This run uses the ASAP7 PDK with modified .lib files. The gates' delay, capacitance and power values were changed, so the results differ from those of the original ASAP7. The other PDK files (.lef, .gds, wire RC) are unchanged.

$ cat config.mk
export PLATFORM = asap7
export DESIGN_NAME = keypad_time_encoder
export DESIGN_NICKNAME = d
export VERILOG_FILES = /design/src/rtl/keypad_time_encoder.sv
export SDC_FILE = /design/constraint.sdc
export NUM_CORES = 1
export LEC_CHECK = 0
export BC_NLDM_LIB_FILES = /design/modified/asap7sc7p5t_AO_RVT_FF_nldm_211120.lib /design/modified/asap7sc7p5t_INVBUF_RVT_FF_nldm_220122.lib /design/modified/asap7sc7p5t_OA_RVT_FF_nldm_211120.lib /design/modified/asap7sc7p5t_SIMPLE_RVT_FF_nldm_211120.lib /design/modified/asap7sc7p5t_SEQ_RVT_FF_nldm_220123.lib
export BUFFER_PORTS_ARGS = -buffer_cell BUFx4_ASAP7_75t_R
export CORE_MARGIN = 0.75
export CORE_UTILIZATION = 53
export CORNER = BC
export DETAILED_ROUTE_END_ITERATION = 7
export PLACE_DENSITY_LB_ADDON = 0.05
export SYNTH_ARGS = -nofsm -noshare
export SYNTH_HDL_FRONTEND = slang
export SYNTH_SLANG_ARGS = --single-unit
$ cat constraint.sdc
# times in ps, capacitances in fF
create_clock -name clk -period 300 [get_ports clk]
set_input_delay 75 -clock clk [delete_from_list [all_inputs] [get_ports clk]]
set_output_delay 75 -clock clk [all_outputs]
set_load 2 [all_outputs]
$ cat src/rtl/keypad_time_encoder.sv
// Keypad front end: 2-flop sync, press/release debounce FSM, one-hot to BCD
// encode, and a right-to-left shifting M:SS entry register.
module keypad_time_encoder #(
    parameter int DEBOUNCE_CYCLES = 4,
    parameter int CNT_W           = 8
) (
    input  logic       clk,
    input  logic       rst_n,
    input  logic [9:0] keypad,
    input  logic       enable_entry,
    input  logic       clear_entry,
    output logic [3:0] minutes,
    output logic [3:0] second_tens,
    output logic [3:0] second_units,
    output logic       key_valid,
    output logic       key_error,
    output logic       entry_nonzero
);

    typedef enum logic [1:0] {IDLE, DEBOUNCE, HELD, RELEASE} state_t;

    localparam logic [CNT_W-1:0] CNT_LAST = CNT_W'(DEBOUNCE_CYCLES - 1);
    localparam logic [CNT_W-1:0] CNT_ONE  = CNT_W'(1);

    state_t           state_q, state_d;
    logic [9:0]       sync1_q, sampled_q;
    logic [9:0]       cand_q, cand_d;
    logic [CNT_W-1:0] cnt_q, cnt_d;
    logic [3:0]       minutes_q, minutes_d;
    logic [3:0]       tens_q, tens_d;
    logic [3:0]       units_q, units_d;
    logic             key_valid_q, key_valid_d;
    logic             key_error_q, key_error_d;
    logic [3:0]       digit;
    logic             cand_onehot;
    logic             accept;

    always_comb begin
        digit = 4'd0;
        for (int k = 0; k < 10; k++) begin
            if (cand_q[k]) digit = 4'(k);
        end
    end

    assign cand_onehot = (cand_q != 10'd0) && ((cand_q & (cand_q - 10'd1)) == 10'd0);

    always_comb begin
        state_d     = state_q;
        cand_d      = cand_q;
        cnt_d       = cnt_q;
        minutes_d   = minutes_q;
        tens_d      = tens_q;
        units_d     = units_q;
        key_valid_d = 1'b0;
        key_error_d = 1'b0;
        accept      = 1'b0;

        case (state_q)
            IDLE: begin
                if (sampled_q != 10'd0) begin
                    cand_d  = sampled_q;
                    cnt_d   = CNT_ONE;
                    state_d = DEBOUNCE;
                end
            end
            DEBOUNCE: begin
                if (sampled_q != cand_q) begin
                    cnt_d   = '0;
                    state_d = IDLE;
                end else if (cnt_q == CNT_LAST) begin
                    cnt_d   = '0;
                    state_d = HELD;
                    // A units digit above 5 would become an illegal tens digit.
                    if (!cand_onehot)       key_error_d = 1'b1;
                    else if (!enable_entry) accept      = 1'b0;
                    else if (units_q > 4'd5) key_error_d = 1'b1;
                    else                    accept      = 1'b1;
                end else begin
                    cnt_d = cnt_q + CNT_ONE;
                end
            end
            HELD: begin
                if (sampled_q == 10'd0) begin
                    cnt_d   = CNT_ONE;
                    state_d = RELEASE;
                end
            end
            RELEASE: begin
                if (sampled_q != 10'd0) begin
                    state_d = HELD;
                end else if (cnt_q == CNT_LAST) begin
                    cnt_d   = '0;
                    state_d = IDLE;
                end else begin
                    cnt_d = cnt_q + CNT_ONE;
                end
            end
            default: begin
                cnt_d   = '0;
                state_d = IDLE;
            end
        endcase

        if (clear_entry) begin
            minutes_d = 4'd0;
            tens_d    = 4'd0;
            units_d   = 4'd0;
        end else if (accept) begin
            minutes_d   = tens_q;
            tens_d      = units_q;
            units_d     = digit;
            key_valid_d = 1'b1;
        end
    end

    always_ff @(posedge clk or negedge rst_n) begin
        if (!rst_n) begin
            state_q     <= IDLE;
            sync1_q     <= '0;
            sampled_q   <= '0;
            cand_q      <= '0;
            cnt_q       <= '0;
            minutes_q   <= '0;
            tens_q      <= '0;
            units_q     <= '0;
            key_valid_q <= 1'b0;
            key_error_q <= 1'b0;
        end else begin
            state_q     <= state_d;
            sync1_q     <= keypad;
            sampled_q   <= sync1_q;
            cand_q      <= cand_d;
            cnt_q       <= cnt_d;
            minutes_q   <= minutes_d;
            tens_q      <= tens_d;
            units_q     <= units_d;
            key_valid_q <= key_valid_d;
            key_error_q <= key_error_d;
        end
    end

    assign minutes       = minutes_q;
    assign second_tens   = tens_q;
    assign second_units  = units_q;
    assign key_valid     = key_valid_q;
    assign key_error     = key_error_q;
    assign entry_nonzero = |{minutes_q, tens_q, units_q};

endmodule
$ cat asap7_excerpts/config.mk
# Excerpt of asap7/config.mk
# A value set with ?= is a default, which the design's own settings replace.
export DONT_USE_CELLS          = *x1p*_ASAP7* *xp*_ASAP7*
export DONT_USE_CELLS          += SDF* ICG*
export PLACE_DENSITY ?= 0.60
export MIN_ROUTING_LAYER       ?= M2
export MIN_CLK_ROUTING_LAYER   ?= M4
export MAX_ROUTING_LAYER       ?= M7
$ cat asap7_excerpts/tech.lef
# Excerpt of asap7/lef/asap7_tech_1x_201209.lef
LAYER M1
  TYPE ROUTING ;
  DIRECTION VERTICAL ;
  PITCH 0.036 ;
  WIDTH 0.018 ;
END M1
LAYER M2
  TYPE ROUTING ;
  DIRECTION HORIZONTAL ;
  WIDTH 0.018 ;
  PITCH 0.045 0.036 ;
END M2
LAYER M3
  TYPE ROUTING ;
  DIRECTION VERTICAL ;
  PITCH 0.036 ;
  WIDTH 0.018 ;
END M3
LAYER M4
  TYPE ROUTING ;
  DIRECTION HORIZONTAL ;
  PITCH 0.048 ;
  WIDTH 0.024 ;
END M4
LAYER M5
  TYPE ROUTING ;
  DIRECTION VERTICAL ;
  PITCH 0.048 ;
  WIDTH 0.024 ;
END M5
LAYER M6
  TYPE ROUTING ;
  DIRECTION HORIZONTAL ;
  PITCH 0.064 ;
  WIDTH 0.032 ;
END M6
LAYER M7
  TYPE ROUTING ;
  DIRECTION VERTICAL ;
  PITCH 0.064 ;
  WIDTH 0.032 ;
  TYPE ROUTING ;
  DIRECTION VERTICAL ;
END M7
# Excerpt of asap7/lef/asap7sc7p5t_28_R_1x_220121a.lef
SITE asap7sc7p5t
  CLASS CORE ;
  SIZE 0.054 BY 0.270 ;
END asap7sc7p5t
$ cat asap7_excerpts/setRC.tcl
# Excerpt of asap7/setRC.tcl
# kohm/um and fF/um, for estimates until the routed wires are extracted.
set_layer_rc -layer M2 -resistance 4.62311E-02 -capacitance 1.84542E-01
set_layer_rc -layer M3 -resistance 3.63251E-02 -capacitance 1.53955E-01
set_layer_rc -layer M4 -resistance 2.03083E-02 -capacitance 1.89434E-01
set_layer_rc -layer M5 -resistance 1.93005E-02 -capacitance 1.71593E-01
set_layer_rc -layer M6 -resistance 1.18619E-02 -capacitance 1.76146E-01
set_layer_rc -layer M7 -resistance 1.25311E-02 -capacitance 1.47030E-01
set_wire_rc -signal -resistance 3.23151E-02 -capacitance 1.73323E-01
set_wire_rc -clock -resistance 5.13971E-02 -capacitance 1.44549E-01
$ cat asap7_excerpts/modified/cells.lib
/* Modified .lib (not the original ASAP7 values) */
/* An excerpt, not the whole library; the values are the modified ones that the flow read. Cells:
   for some kinds of gate, the type with the most instances after synthesis (run 1). Some cells of
   the worst setup path after synthesis (run 1) are included. Delay tables are given for some arcs
   of that path, cut to the rows and columns near its slews and loads. Of an arc's conditions, only
   those that set its delay on the path are kept. The other tables are samples, cut to their first
   index points. All files have the units and conditions of the first. Other cells, attributes and
   tables are omitted. */
/* /design/modified/asap7sc7p5t_AO_RVT_FF_nldm_211120.lib (modified) */
library (asap7sc7p5t_AO_RVT_FF_nldm_211120) {
  delay_model : table_lookup;
  capacitive_load_unit (1,ff);
  leakage_power_unit : "1pW";
  time_unit : "1ps";
  voltage_unit : "1V";
  input_threshold_pct_fall : 50;
  input_threshold_pct_rise : 50;
  nom_voltage : 0.77;
  output_threshold_pct_fall : 50;
  output_threshold_pct_rise : 50;
  slew_lower_threshold_pct_fall : 10;
  slew_lower_threshold_pct_rise : 10;
  slew_upper_threshold_pct_fall : 90;
  slew_upper_threshold_pct_rise : 90;
  lu_table_template (delay_template_7x7_x1) {
    variable_1 : input_net_transition;
    variable_2 : total_output_net_capacitance;
  }
  cell (AOI21x1_ASAP7_75t_R) {
    area : 0.11664;
    leakage_power () {
      value : 105.03;
    }
    pin (Y) {
      direction : output;
      function : "(!A1 * !B) + (!A2 * !B)";
      max_capacitance : 23.04;
      timing () {
        related_pin : "A1";
        timing_sense : negative_unate;
        timing_type : combinational;
        cell_rise (delay_template_7x7_x1) {
          index_1 ("5, 10");
          index_2 ("0.36, 0.72, 1.44");
          values ( \
            "5.07292, 5.95371, 7.63194", \
            "5.8721, 6.85127, 8.55856" \
          );
        }
      }
    }
    pin (A1) {
      direction : input;
      capacitance : 1.87208;
      rise_capacitance : 1.84715;
      fall_capacitance : 1.87208;
    }
    pin (A2) {
      direction : input;
      capacitance : 1.64555;
      rise_capacitance : 1.64415;
      fall_capacitance : 1.64555;
    }
    pin (B) {
      direction : input;
      capacitance : 1.87485;
      rise_capacitance : 1.87485;
      fall_capacitance : 1.87109;
    }
  }
}
/* /design/modified/asap7sc7p5t_INVBUF_RVT_FF_nldm_220122.lib (modified) */
library (asap7sc7p5t_INVBUF_RVT_FF_nldm_211120) {
  lu_table_template (delay_template_7x7_x1) {
    variable_1 : input_net_transition;
    variable_2 : total_output_net_capacitance;
  }
  cell (BUFx6f_ASAP7_75t_R) {
    area : 0.1458;
    leakage_power () {
      value : 370.521;
    }
    pin (Y) {
      direction : output;
      function : "A";
      max_capacitance : 184.32;
      timing () {
        related_pin : "A";
        timing_sense : positive_unate;
        timing_type : combinational;
        cell_fall (delay_template_7x7_x1) {
          index_1 ("10, 20, 40");
          index_2 ("5.76, 11.52, 23.04");
          values ( \
            "13.9352, 16.5029, 21.0153", \
            "16.8188, 19.3394, 23.8493", \
            "21.0087, 23.6462, 28.2534" \
          );
        }
      }
    }
    pin (A) {
      direction : input;
      capacitance : 1.65312;
      rise_capacitance : 1.65312;
      fall_capacitance : 1.64873;
    }
  }
  cell (INVx1_ASAP7_75t_R) {
    area : 0.04374;
    leakage_power () {
      value : 38.161;
    }
    pin (Y) {
      direction : output;
      function : "!A";
      max_capacitance : 46.08;
      timing () {
        related_pin : "A";
        timing_sense : negative_unate;
        timing_type : combinational;
        cell_rise (delay_template_7x7_x1) {
          index_1 ("5, 10, 20");
          index_2 ("0.72, 1.44, 2.88");
          values ( \
            "5.5599, 7.67398, 11.8137", \
            "7.14212, 9.4742, 13.5953", \
            "9.38125, 12.479, 17.3602" \
          );
        }
      }
    }
    pin (A) {
      direction : input;
      capacitance : 0.779436;
      rise_capacitance : 0.779393;
      fall_capacitance : 0.779436;
    }
  }
}
/* /design/modified/asap7sc7p5t_OA_RVT_FF_nldm_211120.lib (modified) */
library (asap7sc7p5t_OA_RVT_FF_nldm_211120) {
  lu_table_template (delay_template_7x7_x1) {
    variable_1 : input_net_transition;
    variable_2 : total_output_net_capacitance;
  }
  power_lut_template (power_template_7x7_x1) {
    variable_1 : input_transition_time;
    variable_2 : total_output_net_capacitance;
  }
  cell (OAI22x1_ASAP7_75t_R) {
    area : 0.1458;
    leakage_power () {
      value : 122.48;
    }
    pin (Y) {
      direction : output;
      function : "(!A1 * !A2) + (!B1 * !B2)";
      max_capacitance : 46.08;
      timing () {
        related_pin : "B2";
        timing_sense : negative_unate;
        timing_type : combinational;
        when : "(A1 * A2 * !B1)";
        cell_rise (delay_template_7x7_x1) {
          index_1 ("5, 10, 20");
          index_2 ("0.72, 1.44");
          values ( \
            "8.7283, 10.5262", \
            "10.1452, 11.9562", \
            "12.8475, 14.9588" \
          );
        }
      }
      internal_power () {
        related_pin : "B2";
        when : "(!A1 * A2 * !B1)";
        rise_power (power_template_7x7_x1) {
          index_1 ("5, 10, 20");
          index_2 ("0.72, 1.44");
          values ( \
            "0.614992, 0.616625", \
            "0.604454, 0.604958", \
            "0.602552, 0.603774" \
          );
        }
      }
    }
    pin (A1) {
      direction : input;
      capacitance : 1.2695;
      rise_capacitance : 1.25217;
      fall_capacitance : 1.2695;
    }
    pin (A2) {
      direction : input;
      capacitance : 1.4153;
      rise_capacitance : 1.4153;
      fall_capacitance : 1.41428;
    }
    pin (B1) {
      direction : input;
      capacitance : 1.17065;
      rise_capacitance : 1.16919;
      fall_capacitance : 1.17065;
    }
    pin (B2) {
      direction : input;
      capacitance : 1.32422;
      rise_capacitance : 1.32422;
      fall_capacitance : 1.30678;
    }
  }
}
/* /design/modified/asap7sc7p5t_SIMPLE_RVT_FF_nldm_211120.lib (modified) */
library (asap7sc7p5t_SIMPLE_RVT_FF_nldm_250407) {
  lu_table_template (delay_template_7x7) {
    variable_1 : input_net_transition;
    variable_2 : total_output_net_capacitance;
  }
  power_lut_template (power_template_7x7) {
    variable_1 : input_transition_time;
    variable_2 : total_output_net_capacitance;
  }
  cell (AND3x1_ASAP7_75t_R) {
    area : 0.08748;
    cell_leakage_power : 103.172;
    leakage_power () {
      value : 103.172;
    }
    pin (Y) {
      direction : output;
      function : "(A * B * C)";
      max_capacitance : 46.08;
      internal_power () {
        related_pin : "C";
        rise_power (power_template_7x7) {
          index_1 ("5, 10");
          index_2 ("0.72, 1.44");
          values ( \
            "0.445414, 0.45751", \
            "0.43228, 0.444245" \
          );
        }
      }
    }
    pin (A) {
      direction : input;
      capacitance : 0.966917;
      rise_capacitance : 0.965585;
      fall_capacitance : 0.966917;
    }
    pin (B) {
      direction : input;
      capacitance : 0.906422;
      rise_capacitance : 0.906422;
      fall_capacitance : 0.889888;
    }
    pin (C) {
      direction : input;
      capacitance : 0.955217;
      rise_capacitance : 0.955217;
      fall_capacitance : 0.937547;
    }
  }
  cell (AND5x2_ASAP7_75t_R) {
    area : 0.2916;
    pin (Y) {
      direction : output;
      function : "(A * B * C * D * E)";
      max_capacitance : 368.64;
      timing () {
        related_pin : "D";
        timing_sense : positive_unate;
        timing_type : combinational;
        cell_rise (delay_template_7x7) {
          index_1 ("5, 10, 20, 40");
          index_2 ("5.76, 11.52");
          values ( \
            "50.3409, 63.1418", \
            "51.7759, 64.5662", \
            "54.0198, 66.8141", \
            "57.4224, 70.2984" \
          );
        }
      }
    }
    pin (A) {
      direction : input;
      capacitance : 1.60821;
      rise_capacitance : 1.60325;
      fall_capacitance : 1.60821;
    }
    pin (B) {
      direction : input;
      capacitance : 1.53713;
      rise_capacitance : 1.53713;
      fall_capacitance : 1.49123;
    }
    pin (C) {
      direction : input;
      capacitance : 1.58418;
      rise_capacitance : 1.58418;
      fall_capacitance : 1.53788;
    }
    pin (D) {
      direction : input;
      capacitance : 1.53489;
      rise_capacitance : 1.53489;
      fall_capacitance : 1.48333;
    }
    pin (E) {
      direction : input;
      capacitance : 1.51755;
      rise_capacitance : 1.51755;
      fall_capacitance : 1.46593;
    }
  }
  cell (NAND2x1_ASAP7_75t_R) {
    area : 0.08748;
    cell_leakage_power : 97.1203;
    leakage_power () {
      value : 97.1203;
    }
    pin (Y) {
      direction : output;
      function : "(!A) + (!B)";
      max_capacitance : 46.08;
    }
    pin (A) {
      direction : input;
      capacitance : 1.26241;
      rise_capacitance : 1.26241;
      fall_capacitance : 1.22301;
    }
    pin (B) {
      direction : input;
      capacitance : 1.26424;
      rise_capacitance : 1.26236;
      fall_capacitance : 1.26424;
    }
  }
  cell (NAND3x1_ASAP7_75t_R) {
    area : 0.16038;
    pin (Y) {
      direction : output;
      function : "(!A) + (!B) + (!C)";
      max_capacitance : 46.08;
      timing () {
        related_pin : "B";
        timing_sense : negative_unate;
        timing_type : combinational;
        cell_fall (delay_template_7x7) {
          index_1 ("10, 20, 40");
          index_2 ("2.88, 5.76, 11.52");
          values ( \
            "10.3589, 15.3152, 25.1671", \
            "11.9951, 17.17, 27.0443", \
            "14.3185, 20.2898, 30.7477" \
          );
        }
      }
    }
    pin (A) {
      direction : input;
      capacitance : 1.6622;
      rise_capacitance : 1.65704;
      fall_capacitance : 1.6622;
    }
    pin (B) {
      direction : input;
      capacitance : 1.61689;
      rise_capacitance : 1.61689;
      fall_capacitance : 1.56438;
    }
    pin (C) {
      direction : input;
      capacitance : 1.56009;
      rise_capacitance : 1.56009;
      fall_capacitance : 1.50194;
    }
  }
  cell (NOR2x1_ASAP7_75t_R) {
    area : 0.08748;
    cell_leakage_power : 41.7443;
    leakage_power () {
      value : 41.7443;
    }
    pin (Y) {
      direction : output;
      function : "(!A * !B)";
      max_capacitance : 46.08;
      timing () {
        related_pin : "A";
        timing_sense : negative_unate;
        timing_type : combinational;
        cell_rise (delay_template_7x7) {
          index_1 ("5, 10, 20");
          index_2 ("0.72, 1.44");
          values ( \
            "6.6585, 8.51233", \
            "7.85451, 9.76751", \
            "9.39535, 11.6762" \
          );
        }
      }
    }
    pin (A) {
      direction : input;
      capacitance : 1.26375;
      rise_capacitance : 1.22119;
      fall_capacitance : 1.26375;
    }
    pin (B) {
      direction : input;
      capacitance : 1.28086;
      rise_capacitance : 1.28086;
      fall_capacitance : 1.27859;
    }
  }
  cell (OR3x1_ASAP7_75t_R) {
    area : 0.08748;
    cell_leakage_power : 101.929;
    leakage_power () {
      value : 101.929;
    }
    pin (Y) {
      direction : output;
      function : "(A) + (B) + (C)";
      max_capacitance : 46.08;
      timing () {
        related_pin : "A";
        timing_sense : positive_unate;
        timing_type : combinational;
        cell_rise (delay_template_7x7) {
          index_1 ("5, 10");
          index_2 ("0.72, 1.44");
          values ( \
            "9.28654, 11.2215", \
            "10.5947, 12.5321" \
          );
        }
      }
    }
    pin (A) {
      direction : input;
      capacitance : 0.889025;
      rise_capacitance : 0.889025;
      fall_capacitance : 0.887355;
    }
    pin (B) {
      direction : input;
      capacitance : 0.833934;
      rise_capacitance : 0.817986;
      fall_capacitance : 0.833934;
    }
    pin (C) {
      direction : input;
      capacitance : 0.878924;
      rise_capacitance : 0.861102;
      fall_capacitance : 0.878924;
    }
  }
  cell (TIEHIx1_ASAP7_75t_R) {
    area : 0.04374;
    cell_leakage_power : 1.61726;
    leakage_power () {
      value : 1.61726;
    }
    pin (H) {
      direction : output;
      function : "1";
    }
  }
  cell (XNOR2x1_ASAP7_75t_R) {
    area : 0.17496;
    pin (Y) {
      direction : output;
      function : "(A * B) + (!A * !B)";
      max_capacitance : 46.08;
      timing () {
        related_pin : "A";
        timing_sense : positive_unate;
        timing_type : combinational;
        when : "B";
        cell_rise (delay_template_7x7) {
          index_1 ("20, 40, 80");
          index_2 ("1.44, 2.88");
          values ( \
            "27.4496, 30.8683", \
            "32.6195, 36.1125", \
            "39.6755, 43.2229" \
          );
        }
      }
    }
    pin (A) {
      direction : input;
      capacitance : 1.76528;
      rise_capacitance : 1.71841;
      fall_capacitance : 1.76528;
    }
    pin (B) {
      direction : input;
      capacitance : 1.7842;
      rise_capacitance : 1.7692;
      fall_capacitance : 1.7842;
    }
  }
  cell (XNOR2x2_ASAP7_75t_R) {
    area : 0.16038;
    cell_leakage_power : 172.889;
    leakage_power () {
      value : 172.889;
    }
    pin (Y) {
      direction : output;
      function : "(A * B) + (!A * !B)";
      max_capacitance : 92.16;
    }
    pin (A) {
      direction : input;
      capacitance : 1.13635;
      rise_capacitance : 1.12962;
      fall_capacitance : 1.13635;
    }
    pin (B) {
      direction : input;
      capacitance : 1.06506;
      rise_capacitance : 1.06506;
      fall_capacitance : 0.964128;
    }
  }
}
/* /design/modified/asap7sc7p5t_SEQ_RVT_FF_nldm_220123.lib (modified) */
library (asap7sc7p5t_SEQ_RVT_FF_nldm_220123) {
  lu_table_template (delay_template_7x7) {
    variable_1 : input_net_transition;
    variable_2 : total_output_net_capacitance;
  }
  power_lut_template (passive_power_template_7x1) {
    variable_1 : input_transition_time;
  }
  cell (DFFASRHQNx1_ASAP7_75t_R) {
    area : 0.37908;
    leakage_power () {
      value : 173.511;
    }
    pin (QN) {
      direction : output;
      function : "IQN";
      max_capacitance : 46.08;
      timing () {
        related_pin : "CLK";
        timing_sense : non_unate;
        timing_type : rising_edge;
        cell_rise (delay_template_7x7) {
          index_1 ("5, 10");
          index_2 ("5.76, 11.52");
          values ( \
            "68.2997, 88.3846", \
            "70.1615, 90.2915" \
          );
        }
      }
    }
    pin (CLK) {
      direction : input;
      capacitance : 0.749696;
      rise_capacitance : 0.749696;
      fall_capacitance : 0.749407;
      internal_power () {
        when : "(!D * !RESETN * !SETN * !QN)";
        rise_power (passive_power_template_7x1) {
          index_1 ("5, 10, 20");
          values ( \
            "0.34119, 0.336253, 0.331471" \
          );
        }
      }
    }
    pin (D) {
      direction : input;
      capacitance : 0.928909;
      rise_capacitance : 0.928909;
      fall_capacitance : 0.924561;
    }
    pin (RESETN) {
      direction : input;
      capacitance : 1.19633;
      rise_capacitance : 1.19633;
      fall_capacitance : 1.19245;
    }
    pin (SETN) {
      direction : input;
      capacitance : 1.73505;
      rise_capacitance : 1.73154;
      fall_capacitance : 1.73505;
    }
    ff (IQN,IQNN) {
      clear : "!SETN";
      clocked_on : "CLK";
      next_state : "!D";
      preset : "!RESETN";
    }
  }
}
Results with the modified .lib:
[Use of the excerpt's cells after synthesis (run 1)]
Instances and area
  DFFASRHQNx1: number 54, area 20.470 um^2
  INVx1: number 36, area 1.575 um^2
  AND3x1: number 20, area 1.750 um^2
  OAI22x1: number 12, area 1.750 um^2
  AOI21x1: number 10, area 1.166 um^2
  XNOR2x2: number 9, area 1.443 um^2
  BUFx6f: number 5, area 0.729 um^2
  NAND2x1: number 5, area 0.437 um^2
  OR3x1: number 4, area 0.350 um^2
  NOR2x1: number 3, area 0.262 um^2
  AND5x2: number 2, area 0.583 um^2
  XNOR2x1: number 2, area 0.350 um^2
  NAND3x1: number 2, area 0.321 um^2
  TIEHIx1: number 1, area 0.044 um^2
  other types (18): number 64, area 6.867 um^2
  total: number 229, area 38.098 um^2

[Worst setup path after synthesis (run 1), arc by arc]
Ideal clock, no wire load.
Launch
  path type: register to register
  launch clock arrival: 0.0 ps
Arc by arc
  DFFASRHQNx1: arc CLK->QN, edges rise->rise, slew at the input 0.0 ps, fanout 6, load 6.99 fF, arc delay 70.7 ps
  XNOR2x1: arc A->Y, edges rise->rise, slew at the input 62.0 ps, fanout 1, load 1.52 fF, arc delay 36.7 ps
  AND5x2: arc E->Y, edges rise->rise, slew at the input 36.0 ps, fanout 1, load 1.53 fF, arc delay 46.1 ps
  AND5x2: arc D->Y, edges rise->rise, slew at the input 18.2 ps, fanout 6, load 5.03 fF, arc delay 52.0 ps
  AND4x1: arc B->Y, edges rise->rise, slew at the input 31.9 ps, fanout 1, load 1.62 fF, arc delay 40.3 ps
  NAND3x1: arc B->Y, edges rise->fall, slew at the input 22.8 ps, fanout 3, load 3.73 fF, arc delay 13.9 ps
  BUFx6f: arc A->Y, edges fall->fall, slew at the input 20.0 ps, fanout 10, load 13.82 fF, arc delay 20.2 ps
  OAI22x1: arc B2->Y, edges fall->rise, slew at the input 14.3 ps, fanout 1, load 0.93 fF, arc delay 11.9 ps
At the end point
  arrival time: 291.8 ps
  required time: 280.9 ps
  setup slack: -11.0 ps

Results with the modified .lib:
==> results_dict.tcl, run 1 <==
set metrics [dict create \
    status "finished, violations left" \
    violations "negative setup slack" \
    grt_pass1_vias 2175 \
    setup_viol 6 \
    dr.max_layer_used "M5" \
    worstSetupStartpointType "register" \
    die_x_um 9.98 \
    dr_wl_m4_um 36 \
    clk_latency_ps 47 \
    yosysTopAreaCell "DFFASRHQNx1" \
    clockPowerShare_pct 29.8 \
    cts_hold_buf 0 \
    cts_buffers 5 \
    antenna_cells 0 \
    yosys-top-cells-count "54 x DFFASRHQNx1, 36 x INVx1, 20 x AND3x1" \
    finalCriticalPeriod_ps 328 \
    worst-r2r-setup-slack_ps -3 \
    areaGrowthSynthToFinish_pct 24.8 \
    ir_drop_mv 3.39 \
    cp_max_fo 2 \
    dpl_cell_area_um2 46.3 \
    finalCritPeriodShare_pct 109 \
    finClkSkew_ps 7.07 \
    portBuffers 28 \
    synth-async-reset-ratio_pct 100 \
    leakagePower_nw 29.4 \
    wl_m3_um 315 \
    drtPass1Iterations 4 \
    fp.dieArea_um2 99.6 \
    rows 31 \
    yosys_register_bits 54 \
    rsz0062_at_grt "true" \
    netlist_instances 229 \
    ys_warn_count 1 \
    place_hpwl_um 450 \
    m2Wirelength_um 227 \
    postSynthAreaPerCell_um2 0.166 \
    synth_most_common_cell "DFFASRHQNx1" \
    slew_violations 0 \
    synth_area_um2 38.1 \
    holdPathEnd "sync1_q[5]" \
    drv_cap 0 \
    cts_tree "done" \
    num-nets-final 354 \
    vias 2398 \
    internal-power_w 0.000331 \
    drive_gt1_share_pct 34.3 \
    grt-ovfl-total 0 \
    r2r_start "sampled_q[3]" \
    core_area_um2 70.5 \
    grt_max_degree 55 \
    dp.cells 388 \
    via_per_inst 5.95 \
    hp-start "keypad[5]" \
    drc 0 \
    pwr_density_cell_nw_per_um2 11300 \
    wl_per_cell_um 1.46 \
    switching_share_pct 38.5 \
    synthFlopType "DFFASRHQNx1" \
    clockBufferDepth 2 \
    switching_power_w 0.000207 \
    worstPathArrival_ps 253 \
    final_cells 403 \
    synthTopCellsByArea "DFFASRHQNx1 54%, AND3x1 4.6%, OAI22x1 4.6%" \
    clkSlewWorstSetupHoldPaths_ps 46 \
    gp_congestion 0.540 \
    max_slew_margin_pct 51.3 \
    ant_nets 0 \
    critical_path_required_ps 225 \
    r2r_end "second_tens[0]" \
    worstSetupEndpointType "primary output" \
    grt_usage_pct 7.87 \
    drt_iter0_drc 52 \
    die_y_um 9.98 \
    pin_count 29 \
    hp-class "in2reg" \
    cts_root_buf "BUFx2" \
    grt_pass1_wl_um 1010 \
    start_util_pct 54.0 \
    stdcell_area_um2 47.6 \
    finalWirelength_um 590 \
    max_freq_mhz 3050 \
    ys_seq_area_share_pct 53.7 \
    cts.sinks 54 \
    min_path_cells 1 \
    hold_viol_final 0 \
    crit_type "reg2out" \
    worst_r2r_path_depth 7 \
    ys_types 32 \
    combPwrFrac_pct 28.9 \
    worstMarginPinSlew_ps 156 \
    power_frac_seq_pct 41.3 \
    netlist.area_leader.share_pct 53.7 \
    setup_ws_ps -28.1 \
    htreeDepth 2 \
]
## through the flow
stage	total power (W)	TNS, ps	utilization, %	setup slack (ps)	hold slack [ps]
global placement	0.000380	0	65.7	13.4	39.2
global route	0.000554	-127	67.5	-34.6	18.5
floorplan	0.000349	0	-	1.47	39.0
detailed placement	0.000381	0	65.7	11.4	39.3
CTS	0.000538	-29.6	66.7	-29.6	22.0
finish	0.000538	-39.9	67.5	-28.1	21.2
## worst max-delay path by stage
| stage | startpoint | endpoint | slack, ps | cells after the start |
|---|---|---|---|---|
| after CTS | second_tens[3] | entry_nonzero | -30 | 5 |
| final | second_tens[3] | entry_nonzero | -28 | 5 |
| after global routing | second_tens[3] | entry_nonzero | -35 | 5 |
| after detailed placement | sampled_q[2] | second_units[1] | 11 | 7 |
| after floorplan | cand_q[9] | second_units[1] | 1 | 7 |
| after global placement | sampled_q[2] | second_units[1] | 13 | 7 |
## sequential cells by signal, indices dropped and copies added, names as in the netlist
| name | flops |
|---|---|
| second_units | 4 |
| minutes | 4 |
| key_error | 1 |
| second_tens | 4 |
| cand_q | 10 |
| key_valid | 1 |
| sync1_q | 10 |
| state_q | 2 |
| cnt_q | 8 |
| sampled_q | 10 |
## layer usage
metal / vias up / track usage (%)
M3: 90 / 16.3
M4: 16 / 2.10
M1: 940 / -
M6: 0 / 0
M5: 0 / 1.67
M2: 1352 / 18.4
M7: - / 0
## critical path, stage by stage, from the launching register on
cell	delay [ps]
DFFASRHQNx1	64
AND4x1	36
AND5x1	40
AND5x1	44
INVx1	10
BUFx4f	14
## logic make-up after synthesis
family | count (synthesis) | synth area share (%)
AND/OR/NAND/NOR | 62 | 16.6
flip-flops | 54 | 53.7
AO/OA/AOI/OAI | 53 | 16.8
buffers and inverters | 45 | 6.81
XOR/XNOR | 14 | 5.97
other | 1 | 0.115
## layout make-up
| cell class | instances | area (µm²) |
|---|---|---|
| Tie cell | 54 | 2.36 |
| Multi-Input combinational cell | 129 | 15.0 |
| Fill cell | 383 | 22.9 |
| Timing Repair Buffer | 60 | 5.73 |
| Clock inverter | 3 | 0.233 |
| Inverter | 36 | 1.59 |
| Tap cell | 62 | 1.81 |
| Sequential cell | 54 | 20.5 |
| Clock buffer | 5 | 0.365 |
## cell usage in the layout (no fill, tap or decap), types with 3 or more instances in the layout
| cell type | instances |
|---|---|
| AND2x2 | 10 |
| NOR2x1 | 3 |
| BUFx2 | 5 |
| OR3x1 | 4 |
| OAI22x1 | 12 |
| XNOR2x2 | 9 |
| AOI21x1 | 10 |
| AND4x2 | 4 |
| NAND2x1 | 5 |
| AND3x1 | 20 |
| TIEHIx1 | 54 |
| BUFx4 | 27 |
| OA21x2 | 10 |
| OAI21x1 | 4 |
| INVx1 | 35 |
| DFFASRHQNx1 | 54 |
| XOR2x2 | 3 |
| AND4x1 | 6 |
| OA211x2 | 3 |
| AO21x1 | 10 |
| BUFx3 | 31 |
## power by group through the flow
stage	clock network, W	logic [W]	registers, W
global route	0.000169	0.000161	0.000224
finish	0.000160	0.000155	0.000222
floorplan	0	0.000118	0.000231
CTS	0.000162	0.000153	0.000222
detailed placement	0	0.000153	0.000228
global placement	0	0.000152	0.000228
## timing repair
item	CTS	global route
gates resized for setup	1	3
pin swaps	2	19
setup buffers	1	5
gates cloned	0	1
setup endpoints to repair	1	19
Note: power is estimated with default switching activity, not from simulation.
==> inputs of run 2 (changes only) <==
CORE_UTILIZATION = 25   (was 53)
GPL_ROUTABILITY_DRIVEN = 0   (was not set)
Results with the modified .lib:
==> results_dict.tcl, run 2 (synthesis results as in run 1) <==
set metrics [dict create \
    status "finished, violations left" \
    violations "negative setup slack" \
    max_freq_mhz 3080 \
    total_power_w 0.000572 \
    core_area_um2 150 \
    via_per_inst 5.51 \
    crit_type "reg2out" \
    portBuffers 28 \
    worstSetupStartpointType "register" \
    cts_hold_buf 0 \
    cts_tree "done" \
    drive_gt1_share_pct 33.3 \
    min_path_cells 1 \
    setup_ws_ps -25.1 \
    antenna_cells 0 \
    finalWirelength_um 721 \
    drv_cap 0 \
    finish.utilization_pct 32.4 \
    leakagePower_nw 29.4 \
    ant_nets 0 \
    finClkSkew_ps 5.28 \
    critical_path_required_ps 225 \
    r2r_end "minutes[1]" \
    place_hpwl_um 528 \
    areaGrowthSynthToFinish_pct 27.4 \
    holdPathEnd "sync1_q[3]" \
    worst-r2r-setup-slack_ps 4 \
    start_util_pct 25.5 \
    drtPass1Iterations 2 \
    worstSetupEndpointType "primary output" \
    wl_per_cell_um 1.68 \
    finalCriticalPeriod_ps 325 \
    mostFrequentLayoutCells "54 x DFFASRHQNx1, 54 x TIEHIx1, 36 x INVx1, 34 x BUFx4, 29 x BUFx3" \
    max_slew_margin_pct 55.1 \
    hold_viol_final 0 \
    grt_pass1_wl_um 1140 \
    cts_root_buf "BUFx4" \
    drc 0 \
    cp_top_family "simple AND/OR/NAND/NOR gates" \
    worstPathArrival_ps 250 \
    rows 45 \
    finalCritPeriodShare_pct 108 \
    ir_drop_mv 2.91 \
    fp.dieArea_um2 192 \
    clockBufferDepth 2 \
    cts.sinks 54 \
    setup_viol 1 \
    pin_count 29 \
    grt_usage_pct 4.76 \
    cp_num_buf_inv 2 \
    cp_max_fo 2 \
    post-place-ws_ps 8.51 \
    num-nets-final 353 \
    dpl_cell_area_um2 47.4 \
    r2r_start "sampled_q[3]" \
    cp_slowest_stage_delay_ps 60 \
    hp-class "in2reg" \
    grt_max_degree 55 \
    drt_iter0_drc 23 \
    crit_slowest_cell "DFFASRHQNx1" \
    cts_buffers 5 \
    clk_latency_ps 46 \
    slew_violations 0 \
    stdcell_area_um2 48.5 \
    grt_pass1_vias 2316 \
    die_x_um 13.8 \
    worst_r2r_path_depth 7 \
    grt-ovfl-total 0 \
    vias 2365 \
    hp-start "keypad[3]" \
    pwr_density_cell_nw_per_um2 11800 \
    final.setup.tns_ps -25.1 \
    htreeDepth 2 \
    worstMarginPinSlew_ps 144 \
    reg_top3 "cand_q x10, sampled_q x10, sync1_q x10" \
    rsz0062_at_grt "true" \
    crit_top_cell "AND5x1" \
    die_y_um 13.8 \
    crit_chain "AND4x1 -> AND5x1 -> AND5x1 -> INVx1 -> BUFx4f" \
    clkSlewWorstSetupHoldPaths_ps 26 \
]
==> run 2: cell count changes in the layout (fill, tap and decap cells not counted) <==
cell,previous run,this run
AO31x2,1,2
BUFx4,27,34
INVx1,35,36
BUFx3,31,29
INVx4,2,0
AND4x2,4,3
BUFx2,5,0
AND4x1,6,7
INVx2,2,0
==> run 2: area by class of cell <==
class / instances / area (µm²)
clock buffer: 7 / 0.714
fill: 742 / 101
inverter: 36 / 1.57
multi-input combinational: 130 / 15.2
sequential: 54 / 20.5
tap: 90 / 2.62
tie: 54 / 2.36
timing repair buffer: 58 / 5.55
==> run 2: how the worst max path moves through the flow <==
stage                            to      startpoint  slack [ps]  cells after the start
detailed placement  second_units[1]    sampled_q[7]           9                      7
finish                entry_nonzero  second_tens[0]         -25                      5
global route          entry_nonzero  second_tens[0]         -31                      5
global placement    second_units[1]    sampled_q[9]           9                      7
CTS                   entry_nonzero  second_tens[0]         -26                      5
floorplan           second_units[1]       cand_q[9]           1                      7
==> run 2: metal layers <==
layer / GRT usage (%) / part of all wire, % / wire, µm / vias to the layer above
M7: 0 / 0 / 0 / -
M6: 0 / 0 / 0 / 0
M5: 1.34 / 1.7 / 12 / 0
M4: 1.70 / 3.9 / 28 / 13
M3: 9.36 / 49 / 355 / 55
M2: 10.9 / 45 / 325 / 1358
M1: - / - / - / 939
==> run 2: repair_timing <==
| item | CTS | global route |
|---|---|---|
| pin swaps | 1 | 16 |
| gates cloned | 0 | 1 |
| endpoints found under the setup margin | 1 | 12 |
| gates resized for setup | 1 | 1 |
| setup buffers | 0 | 1 |
==> run 2: stage by stage <==
| step | instances | hold WS [ps] |
|---|---|---|
| after floorplan | 282 | 39.0 |
| after global placement | 420 | 39.1 |
| after detailed placement | 420 | 39.4 |
| after CTS | 427 | 25.5 |
| after global routing | 429 | 23.9 |
| final | 429 | 27.4 |
==> run 2: where the power goes <==
group	switching, W	internal (W)	total [W]
combinational	0.0000781	0.0000795	0.000158
sequential	0.0000131	0.000209	0.000222
clock	0.000109	0.0000832	0.000192
